[src/rtl/mul_pkg.sv]
`default_nettype none
// ============================================================================
// Module   : mul_pkg
// Brief    : Shared types and defaults for the multiplier-sharing arbiter.
// Revision : 1.0 - initial release
// ============================================================================
package mul_pkg;

    localparam int DEF_WIDTH   = 4;
    localparam int DEF_TIMEOUT = 31;

    typedef enum logic [1:0] {
        IDLE  = 2'd0,
        ISSUE = 2'd1,
        WAIT  = 2'd2,
        RESP  = 2'd3
    } state_t;

endpackage
`default_nettype wire

[src/rtl/rr_pick.sv]
`default_nettype none
// ============================================================================
// Module   : rr_pick
// Brief    : Combinational round-robin pick, searching from ptr+1 upward with wrap.
// Revision : 1.0 - initial release
// ============================================================================
module rr_pick #(
    parameter int NREQ = 4,
    parameter int IDW  = $clog2(NREQ)
) (
    input  logic [NREQ-1:0] req_i,
    input  logic [IDW-1:0]  ptr_i,
    output logic [NREQ-1:0] grant_o,
    output logic [IDW-1:0]  idx_o,
    output logic            any_o
);

    always_comb begin
        grant_o = '0;
        idx_o   = '0;
        any_o   = 1'b0;
        // i = NREQ lands back on ptr itself, so it has lowest priority
        for (int i = 1; i <= NREQ; i++) begin
            if (!any_o && req_i[(int'(ptr_i) + i) % NREQ]) begin
                any_o                               = 1'b1;
                grant_o[(int'(ptr_i) + i) % NREQ]   = 1'b1;
                idx_o                               = IDW'((int'(ptr_i) + i) % NREQ);
            end
        end
    end

endmodule
`default_nettype wire

[src/rtl/mul_share_arbiter.sv]
`default_nettype none
// ============================================================================
// Module   : mul_share_arbiter
// Brief    : Round-robin sharing of one sequential multiplier with watchdog.
// Revision : 1.0 - initial release
// ============================================================================
module mul_share_arbiter
    import mul_pkg::*;
#(
    parameter int NREQ    = 4,
    parameter int WIDTH   = DEF_WIDTH,
    parameter int TIMEOUT = DEF_TIMEOUT
) (
    input  logic                    clk_i,
    input  logic                    reset_ni,
    input  logic [NREQ-1:0]         req_valid_i,
    input  logic [NREQ*WIDTH-1:0]   req_a_i,
    input  logic [NREQ*WIDTH-1:0]   req_b_i,
    output logic [NREQ-1:0]         req_ready_o,
    output logic                    mul_enable_o,
    output logic [WIDTH-1:0]        mul_a_o,
    output logic [WIDTH-1:0]        mul_b_o,
    input  logic                    mul_done_i,
    input  logic [2*WIDTH-1:0]      mul_product_i,
    output logic                    rsp_valid_o,
    output logic [$clog2(NREQ)-1:0] rsp_id_o,
    output logic [2*WIDTH-1:0]      rsp_product_o,
    output logic                    rsp_error_o,
    input  logic                    rsp_ready_i
);

    localparam int             IDW       = $clog2(NREQ);
    localparam int             TW        = $clog2(TIMEOUT + 1);
    localparam logic [TW-1:0]  c_TIMEOUT = TW'(TIMEOUT);

    state_t               r_state;
    logic [IDW-1:0]       r_ptr;
    logic [IDW-1:0]       r_id;
    logic [WIDTH-1:0]     r_a;
    logic [WIDTH-1:0]     r_b;
    logic                 r_mul_enable;
    logic [TW-1:0]        r_timer;
    logic                 r_rsp_valid;
    logic [2*WIDTH-1:0]   r_rsp_product;
    logic                 r_rsp_error;

    logic [NREQ-1:0]      w_grant;
    logic [IDW-1:0]       w_idx;
    logic                 w_any;
    logic [WIDTH-1:0]     w_a;
    logic [WIDTH-1:0]     w_b;

    rr_pick #(
        .NREQ (NREQ),
        .IDW  (IDW)
    ) u_rr_pick (
        .req_i   (req_valid_i),
        .ptr_i   (r_ptr),
        .grant_o (w_grant),
        .idx_o   (w_idx),
        .any_o   (w_any)
    );

    assign w_a = req_a_i[int'(w_idx)*WIDTH +: WIDTH];
    assign w_b = req_b_i[int'(w_idx)*WIDTH +: WIDTH];

    // Gated by reset_ni so every output reads 0 while reset is held
    assign req_ready_o   = (r_state == IDLE && reset_ni) ? w_grant : '0;
    assign mul_enable_o  = r_mul_enable;
    assign mul_a_o       = r_a;
    assign mul_b_o       = r_b;
    assign rsp_valid_o   = r_rsp_valid;
    assign rsp_id_o      = r_id;
    assign rsp_product_o = r_rsp_product;
    assign rsp_error_o   = r_rsp_error;

    always_ff @(posedge clk_i or negedge reset_ni) begin
        if (!reset_ni) begin
            r_state       <= IDLE;
            r_ptr         <= IDW'(NREQ - 1);
            r_id          <= '0;
            r_a           <= '0;
            r_b           <= '0;
            r_mul_enable  <= 1'b0;
            r_timer       <= '0;
            r_rsp_valid   <= 1'b0;
            r_rsp_product <= '0;
            r_rsp_error   <= 1'b0;
        end else begin
            r_mul_enable <= 1'b0;
            case (r_state)
                IDLE: begin
                    if (w_any) begin
                        r_a          <= w_a;
                        r_b          <= w_b;
                        r_id         <= w_idx;
                        r_mul_enable <= 1'b1;
                        r_state      <= ISSUE;
                    end
                end
                ISSUE: begin
                    r_timer <= '0;
                    r_state <= WAIT;
                end
                WAIT: begin
                    if (r_timer != c_TIMEOUT) begin
                        r_timer <= r_timer + 1'b1;
                    end
                    // Completion takes precedence over a coincident expiry
                    if (mul_done_i) begin
                        r_rsp_product <= mul_product_i;
                        r_rsp_error   <= 1'b0;
                        r_rsp_valid   <= 1'b1;
                        r_state       <= RESP;
                    end else if (r_timer == c_TIMEOUT) begin
                        r_rsp_product <= '0;
                        r_rsp_error   <= 1'b1;
                        r_rsp_valid   <= 1'b1;
                        r_state       <= RESP;
                    end
                end
                RESP: begin
                    if (rsp_ready_i) begin
                        r_rsp_valid <= 1'b0;
                        r_ptr       <= r_id;
                        r_state     <= IDLE;
                    end
                end
                default: r_state <= IDLE;
            endcase
        end
    end

endmodule
`default_nettype wire
[config.mk]
export PLATFORM = ihp-sg13g2
export DESIGN_NAME = mul_share_arbiter
export DESIGN_NICKNAME = d
export VERILOG_FILES = /design/src/rtl/mul_pkg.sv /design/src/rtl/rr_pick.sv /design/src/rtl/mul_share_arbiter.sv
export SDC_FILE = /design/constraint.sdc
export NUM_CORES = 1
export LEC_CHECK = 0
export BUFFER_PORTS_ARGS = -buffer_cell sg13g2_buf_4
export CAP_MARGIN = 25
export CORE_MARGIN = 20
export CORE_UTILIZATION = 35
export DETAILED_ROUTE_END_ITERATION = 6
export PLACE_DENSITY = 0.64
export SLEW_MARGIN = 10
export SYNTH_ARGS = -nofsm -noshare
export SYNTH_HDL_FRONTEND = slang
export SYNTH_SLANG_ARGS = --single-unit
[constraint.sdc]
create_clock -name clk_i -period 1.4 [get_ports clk_i]
set_input_delay 0.07 -clock clk_i [delete_from_list [all_inputs] [get_ports clk_i]]
set_output_delay 0.07 -clock clk_i [all_outputs]
set_load 0.005 [all_outputs]
==> metrics.txt, run 1 <==
# TYPE chip_impl_metric gauge
chip_impl_info{name="run_status",value="completed"} 1
chip_impl_metric{name="r2r.worst_path.cells",unit=""} 8
chip_impl_metric{name="route.layer.metal2.wl",unit="µm"} 3790
chip_impl_metric{name="wirelength",unit="µm"} 6770
chip_impl_metric{name="num_io_pins",unit=""} 73
chip_impl_metric{name="area_growth",unit="%"} 38.7
chip_impl_metric{name="worst-r2r-setup-slack",unit="ps"} 170
chip_impl_metric{name="yosys_warnings",unit=""} 1
chip_impl_metric{name="seq_area_frac_synth",unit=""} 0.494
chip_impl_info{name="grt_setup_unrepaired",value="false"} 1
chip_impl_metric{name="core-area",unit="µm²"} 7970
chip_impl_metric{name="synthesis.nets",unit=""} 220
chip_impl_metric{name="drt-pass1-iter-count",unit=""} 4
chip_impl_metric{name="first_iter_violations",unit=""} 50
chip_impl_metric{name="finClkSkew",unit="ps"} 5.57
chip_impl_metric{name="synth.cell_area",unit="µm²"} 2980
chip_impl_metric{name="design.die.area",unit="µm²"} 17500
chip_impl_info{name="origin_of_the_critical_flop_to_flop_path",value="r_ptr[0]"} 1
chip_impl_metric{name="cts_hold_repair.buffers",unit=""} 0
chip_impl_metric{name="via_count_of_the_first_global_routing_pass",unit=""} 1611
chip_impl_metric{name="detail_route.wl_per_cell",unit="µm"} 25.7
chip_impl_metric{name="synthMuxAreaShare",unit=""} 0.0988
chip_impl_metric{name="timing.fmax",unit="MHz"} 815
chip_impl_metric{name="metal4WireLength",unit="µm"} 50
chip_impl_metric{name="die-height",unit="µm"} 132
chip_impl_info{name="min-delay-start",value="mul_product_i[6]"} 1
chip_impl_metric{name="slew-limit-headroom",unit=""} 0.891
chip_impl_metric{name="final_worst_path_period_share",unit=""} 0.876
chip_impl_metric{name="layout-drive-gt1-share",unit=""} 0.350
chip_impl_info{name="startpoint_class",value="flip-flop"} 1
chip_impl_metric{name="max-clock-path-buffers",unit=""} 2
chip_impl_metric{name="drt_drc_violations_left",unit=""} 0
chip_impl_metric{name="io_buffer_count",unit=""} 72
chip_impl_metric{name="gp_routability_congestion",unit=""} 0.555
chip_impl_metric{name="yosys.area_share.xor_xnor",unit=""} 0.00976
chip_impl_metric{name="final_cell_count_no_fill",unit=""} 263
chip_impl_metric{name="critPathRequiredTime",unit="ps"} 1510
chip_impl_metric{name="numPlacedInstances",unit=""} 252
chip_impl_metric{name="vdd.ir_drop.worst",unit="mV"} 5.50
chip_impl_metric{name="p_leak",unit="nW"} 269
chip_impl_metric{name="layout.nets",unit=""} 311
chip_impl_info{name="timing.critical_path.to_type",value="flip-flop"} 1
chip_impl_info{name="clockRootBuffer",value="buf_4"} 1
chip_impl_metric{name="min_delay_path_depth",unit=""} 3
chip_impl_metric{name="footprint_of_the_multi_input_gates",unit="µm²"} 1270
chip_impl_metric{name="post_syn_instances",unit=""} 172
chip_impl_metric{name="vias_per_cell",unit=""} 5.57
chip_impl_metric{name="clkSinkCount",unit=""} 30
chip_impl_metric{name="metal3RoutedLength",unit="µm"} 2940
chip_impl_metric{name="clock_pin_slew_reported_for_the_worst_setup_and_hold_paths_after_clock_tree_synthesis",unit="ps"} 40
chip_impl_metric{name="drv_fanout",unit=""} 0
chip_impl_metric{name="timing_max_transition_violations_final",unit=""} 0
chip_impl_metric{name="grt.total_usage",unit=""} 0.0554
chip_impl_metric{name="fill_cells",unit=""} 473
chip_impl_metric{name="htree_num_levels",unit=""} 3
chip_impl_info{name="timing.hold.worst.class",value="in -> reg"} 1
chip_impl_metric{name="tightestPinTransition",unit="ps"} 274
chip_impl_info{name="worst_setup_path_startpoint",value="r_ptr[0]"} 1
chip_impl_metric{name="timing.final.crit_period",unit="ps"} 1230
chip_impl_info{name="timing.hold.worst_endpoint",value="rsp_product_o[6]"} 1
chip_impl_metric{name="max-cap-violations",unit=""} 0
chip_impl_metric{name="layout.core_utilization",unit=""} 0.518
chip_impl_metric{name="drtAntennaViolNets",unit=""} 0
chip_impl_info{name="class_of_the_most_critical_setup_path",value="reg -> reg"} 1
chip_impl_metric{name="num_vias",unit=""} 1464
chip_impl_metric{name="grt_antenna_before_repair",unit=""} 0
chip_impl_metric{name="arrival",unit="ps"} 1330
chip_impl_metric{name="post_cts_resized",unit=""} 0
chip_impl_metric{name="synth.distinct_cells",unit=""} 29
chip_impl_metric{name="chipWidth",unit="µm"} 132
chip_impl_metric{name="cts_post_setup_buffers_inserted",unit=""} 0
chip_impl_info{name="clock_tree_from_tritoncts",value="done"} 1
chip_impl_metric{name="report.final.setup_viol",unit=""} 0
chip_impl_info{name="worstReg2RegEnd",value="mul_a_o[1]"} 1
chip_impl_metric{name="num_rows",unit=""} 23
chip_impl_info{name="largest_family_of_logic_cells_by_synthesized_area",value="simple AND/OR/NAND/NOR gates"} 1
chip_impl_metric{name="initial_utilization",unit=""} 0.373
chip_impl_metric{name="hold_violations",unit=""} 0
chip_impl_metric{name="detailed_place_hpwl",unit="µm"} 5570
chip_impl_metric{name="critical_path.max_fanout",unit=""} 8
chip_impl_metric{name="grt_max_degree",unit=""} 9
chip_impl_metric{name="n_tap_cell",unit=""} 0
chip_impl_metric{name="register_area",unit="µm²"} 1470
chip_impl_metric{name="clkLatencyLatePin",unit="ps"} 220
chip_impl_metric{name="grt.overflow.total",unit=""} 0
chip_impl_metric{name="tritoncts.num_buffers",unit=""} 9
chip_impl_metric{name="fin_setup_tns",unit="ps"} 0
chip_impl_metric{name="synth_compound_gate_area_share",unit=""} 0.142
chip_impl_metric{name="grt_pass1_wl",unit="µm"} 10500
chip_impl_metric{name="flip_flop_and_latch_count_after_synthesis",unit=""} 30
chip_impl_metric{name="synth_simple_gate_area_share",unit=""} 0.176
chip_impl_metric{name="antenna_diode_count",unit=""} 0
chip_impl_metric{name="p_per_cell_area",unit="nW/µm²"} 849
chip_impl_metric{name="synth_area_per_cell",unit="µm²"} 17.3
## where the power goes
group / internal (W) / switching, W
logic: 0.000695 / 0.000525
clock network: 0.000239 / 0.000209
registers: 0.00168 / 0.000159
## metal layers
layer | global-route usage | part of all wire | vias to the layer above
Metal5 | 0 | 0 | -
Metal4 | 0 | 0.0074 | 0
Metal3 | 0.0856 | 0.43 | 18
Metal2 | 0.143 | 0.56 | 644
Metal1 | - | - | 802
## through the flow
stage / total power [W] / hold slack [ps] / area (µm²) / worst slack [ps]
after CTS: 0.00354 / 32.1 / 4130 / 175
after detailed placement: 0.00309 / 265 / 3980 / 170
after global placement: 0.00308 / 262 / 3980 / 171
after floorplan: 0.00260 / 167 / 2980 / 313
after global routing: 0.00372 / 29.2 / 4130 / 87.6
final: 0.00350 / 38.7 / 4130 / 173
## cells in the final DEF, fill, tap and decap left out
master and n:
nor2b_1 3, mux2_2 2, buf_4 81, nor2_2 2
or2_1 2, and3_1 2, nand3_1 5, o21ai_1 9
buf_2 4, a22oi_1 17, inv_2 1, and2_1 4
nand4_1 2, nor2_1 7, mux2_1 14, nand3b_1 1
a21oi_2 1, buf_1 12, inv_1 15, dfrbpq_1 30
nand2b_1 3, and4_1 1, a21oi_1 8, nand2_2 1
nand2_1 29, a21o_1 2, a221oi_1 3, xor2_1 2
## cell type report
type | count | area share
clock inverter | 2 | 0.00264
timing repair buffer | 88 | 0.283
inverter | 14 | 0.0189
clock buffer | 9 | 0.0317
sequential | 30 | 0.356
multi-input combinational | 120 | 0.307
## flip-flops by register name, summed over array words and instances (netlist names)
name	flops
r_timer	5
mul_b_o	4
rsp_id_o	2
rsp_product_o	8
rsp_valid_o	1
mul_a_o	4
r_state	2
mul_enable_o	1
rsp_error_o	1
r_ptr	2
## cells in the mapped netlist (all sizes together)
cell type  number  area [µm²]
nand3           5        45.4
a22oi          17         184
xor2            2        29.0
nand2          30         221
inv            14        78.0
and3            2        25.4
nor2            9        72.6
a21oi           9        87.1
o21ai           9        81.6
buf             8         160
a221oi          3        43.5
nand4           2        21.8
mux2           16         294
dfrbpq         30        1470
and2            4        36.3
a21o            2        25.4
nor2b           3        27.2
and4            1        14.5
nand2b          3        27.2
or2             2        18.1
nand3b          1        12.7
## critical path, stage by stage, from the launching register on
cell,delay (ps)
dfrbpq_1,220
nand2_2,50
o21ai_1,50
a221oi_1,120
buf_2,170
buf_2,170
mux2_2,200
a22oi_1,70
nand2_1,60
## worst max-delay path by stage
stage | endpoint | cells after the start
2_1_floorplan | mul_a_o[2] | 9
3_3_place_gp | mul_b_o[3] | 6
3_5_place_dp | mul_a_o[1] | 8
4_1_cts | mul_a_o[1] | 8
5_1_grt | mul_b_o[3] | 6
6_report | mul_a_o[1] | 8
## cell families (layout without fill, tap and decap cells)
logic type	after synthesis	after routing
flip-flops	30	30
buffers and inverters	22	113
AO/OA/AOI/OAI	40	40
multiplexers	16	16
XOR/XNOR	2	2
AND/OR/NAND/NOR	62	62
(Power assumes the default switching activity.)
==> inputs of run 2 (changes only) <==
Settings changed: CORE_ASPECT_RATIO set to 0.6.
==> metrics.txt, run 2 (synthesis results as in run 1) <==
# TYPE chip_impl_metric gauge
chip_impl_metric{name="worst_hold_slack",unit="ps"} 35.9
chip_impl_info{name="grt_setup_unrepaired",value="false"} 1
chip_impl_metric{name="detail_route.wl_per_cell",unit="µm"} 25.5
chip_impl_metric{name="fin_setup_tns",unit="ps"} 0
chip_impl_metric{name="finClkSkew",unit="ps"} 4.36
chip_impl_metric{name="worst-r2r-setup-slack",unit="ps"} 130
chip_impl_metric{name="via_count_of_the_first_global_routing_pass",unit=""} 1715
chip_impl_metric{name="groute.layer.metal4.usage",unit=""} 0
chip_impl_metric{name="groute.layer.metal3.usage",unit=""} 0.108
chip_impl_info{name="timing.hold.worst.class",value="in -> reg"} 1
chip_impl_metric{name="detailed_place_hpwl",unit="µm"} 5610
chip_impl_metric{name="gp_routability_congestion",unit=""} 0.592
chip_impl_metric{name="max-cap-violations",unit=""} 0
chip_impl_metric{name="p_leak",unit="nW"} 271
chip_impl_info{name="startpoint_class",value="flip-flop"} 1
chip_impl_metric{name="cts_post_setup_buffers_inserted",unit=""} 0
chip_impl_metric{name="vdd.ir_drop.worst",unit="mV"} 8.24
chip_impl_metric{name="initial_utilization",unit=""} 0.369
chip_impl_info{name="class_of_the_most_critical_setup_path",value="reg -> reg"} 1
chip_impl_metric{name="layout.nets",unit=""} 310
chip_impl_metric{name="grt_max_degree",unit=""} 9
chip_impl_metric{name="clkSinkCount",unit=""} 30
chip_impl_metric{name="area_growth",unit="%"} 38.6
chip_impl_metric{name="clock_pin_slew_reported_for_the_worst_setup_and_hold_paths_after_clock_tree_synthesis",unit="ps"} 40
chip_impl_metric{name="timing_max_transition_violations_final",unit=""} 0
chip_impl_info{name="timing.hold.worst_endpoint",value="rsp_product_o[6]"} 1
chip_impl_metric{name="post_cts_resized",unit=""} 0
chip_impl_metric{name="critPathRequiredTime",unit="ps"} 1500
chip_impl_metric{name="tightestPinTransition",unit="ps"} 367
chip_impl_info{name="layout.cells.most_common_list",value="buf_4, dfrbpq_1, nand2_1, a22oi_1, inv_1"} 1
chip_impl_metric{name="grt_pass1_wl",unit="µm"} 10700
chip_impl_metric{name="p_per_cell_area",unit="nW/µm²"} 845
chip_impl_metric{name="drv_fanout",unit=""} 0
chip_impl_metric{name="drtAntennaViolNets",unit=""} 0
chip_impl_info{name="run_status",value="completed"} 1
chip_impl_metric{name="drt_drc_violations_left",unit=""} 0
chip_impl_metric{name="max-clock-path-buffers",unit=""} 2
chip_impl_metric{name="first_iter_violations",unit=""} 58
chip_impl_metric{name="arrival",unit="ps"} 1370
chip_impl_info{name="origin_of_the_critical_flop_to_flop_path",value="r_ptr[0]"} 1
chip_impl_metric{name="report.final.setup_viol",unit=""} 0
chip_impl_metric{name="layout-drive-gt1-share",unit=""} 0.351
chip_impl_metric{name="design.die.area",unit="µm²"} 17700
chip_impl_metric{name="n_tap_cell",unit=""} 0
chip_impl_metric{name="core-area",unit="µm²"} 8070
chip_impl_metric{name="grt_antenna_before_repair",unit=""} 0
chip_impl_info{name="clockRootBuffer",value="buf_4"} 1
chip_impl_info{name="clock_tree_from_tritoncts",value="done"} 1
chip_impl_metric{name="largest_reg_flops",unit=""} 8
chip_impl_metric{name="htree_num_levels",unit=""} 3
chip_impl_metric{name="vias_per_cell",unit=""} 5.63
chip_impl_metric{name="drt-pass1-iter-count",unit=""} 4
chip_impl_info{name="worstReg2RegEnd",value="mul_a_o[3]"} 1
chip_impl_metric{name="io_buffer_count",unit=""} 72
chip_impl_metric{name="tritoncts.num_buffers",unit=""} 9
chip_impl_metric{name="clkLatencyLatePin",unit="ps"} 220
chip_impl_metric{name="hold_violations",unit=""} 0
chip_impl_metric{name="num_rows",unit=""} 18
chip_impl_metric{name="num_vias",unit=""} 1475
chip_impl_metric{name="critical_path.max_fanout",unit=""} 8
chip_impl_metric{name="slew-limit-headroom",unit=""} 0.854
chip_impl_metric{name="timing.fmax",unit="MHz"} 786
chip_impl_info{name="timing.critical_path.to_type",value="flip-flop"} 1
chip_impl_metric{name="final_worst_path_period_share",unit=""} 0.908
chip_impl_metric{name="cts_hold_repair.buffers",unit=""} 0
chip_impl_metric{name="die-height",unit="µm"} 111
chip_impl_metric{name="min_delay_path_depth",unit=""} 3
chip_impl_info{name="min-delay-start",value="mul_product_i[6]"} 1
chip_impl_metric{name="antenna_diode_count",unit=""} 0
chip_impl_metric{name="r2r.worst_path.cells",unit=""} 7
chip_impl_metric{name="wirelength",unit="µm"} 6680
chip_impl_metric{name="timing.final.crit_period",unit="ps"} 1270
chip_impl_metric{name="grt.total_usage",unit=""} 0.0547
chip_impl_info{name="layout_commonest_cell",value="buf_4"} 1
chip_impl_metric{name="chipWidth",unit="µm"} 159
chip_impl_info{name="grt_most_used_layer",value="Metal2"} 1
chip_impl_metric{name="global_route.usage.metal2",unit=""} 0.110
chip_impl_metric{name="num_io_pins",unit=""} 73
chip_impl_metric{name="grt.overflow.total",unit=""} 0
[run 2: changes by cell type in the layout (fill, tap and decap cells not counted)]
cell and change:
buf_2 -1, buf_1 -1, buf_4 +1
[run 2: how the worst max path moves through the flow]
stage | from | endpoint | slack [ps] | cells past startpoint
after floorplan | r_ptr[0] | mul_a_o[2] | 310 | 9
after global placement | r_ptr[0] | mul_b_o[3] | 180 | 7
after detailed placement | r_ptr[0] | mul_a_o[0] | 100 | 7
after CTS | r_ptr[0] | mul_a_o[3] | 90 | 7
after global routing | r_ptr[0] | mul_a_o[3] | 5 | 7
final | r_ptr[0] | mul_a_o[3] | 130 | 7
[run 2: layout make-up]
class                   count  area, µm²
fillers                   488       3940
multi-input cells         120       1270
clock buffers               9        131
clock inverters             2       10.9
flip-flops and latches     30       1470
repair buffers             87       1170
inverters                  14       78.0
[run 2: stage by stage]
stage / worst slack, ps / instance area (µm²) / utilization / cells / total power, W
2_1_floorplan: 313 / 2980 / - / 172 / 0.00260
3_3_place_gp: 178 / 3980 / 0.494 / 251 / 0.00307
3_5_place_dp: 97.0 / 3980 / 0.494 / 251 / 0.00309
4_1_cts: 85.8 / 4120 / 0.511 / 262 / 0.00352
5_1_grt: 4.87 / 4120 / 0.511 / 262 / 0.00371
6_report: 128 / 4120 / 0.511 / 262 / 0.00348
[run 2: layer usage]
layer	routed length [µm]	share of wire	vias to the layer above
Metal3	3690	0.55	13
Metal4	12	0.0018	0
Metal5	0	0	-
Metal1	-	-	801
Metal2	2980	0.45	661
[run 2: report_power, final]
part           internal, W  switching [W]
clock network     0.000238       0.000199
registers          0.00168       0.000164
logic             0.000695       0.000512
total              0.00261       0.000875
[run 2: critical path, stage by stage, from the launching register on]
cell and delay, ps:
dfrbpq_1 220, buf_1 150, a21oi_1 110, a221oi_1 220, and2_1 150, buf_1 170, a22oi_1 100, nand2_1 50
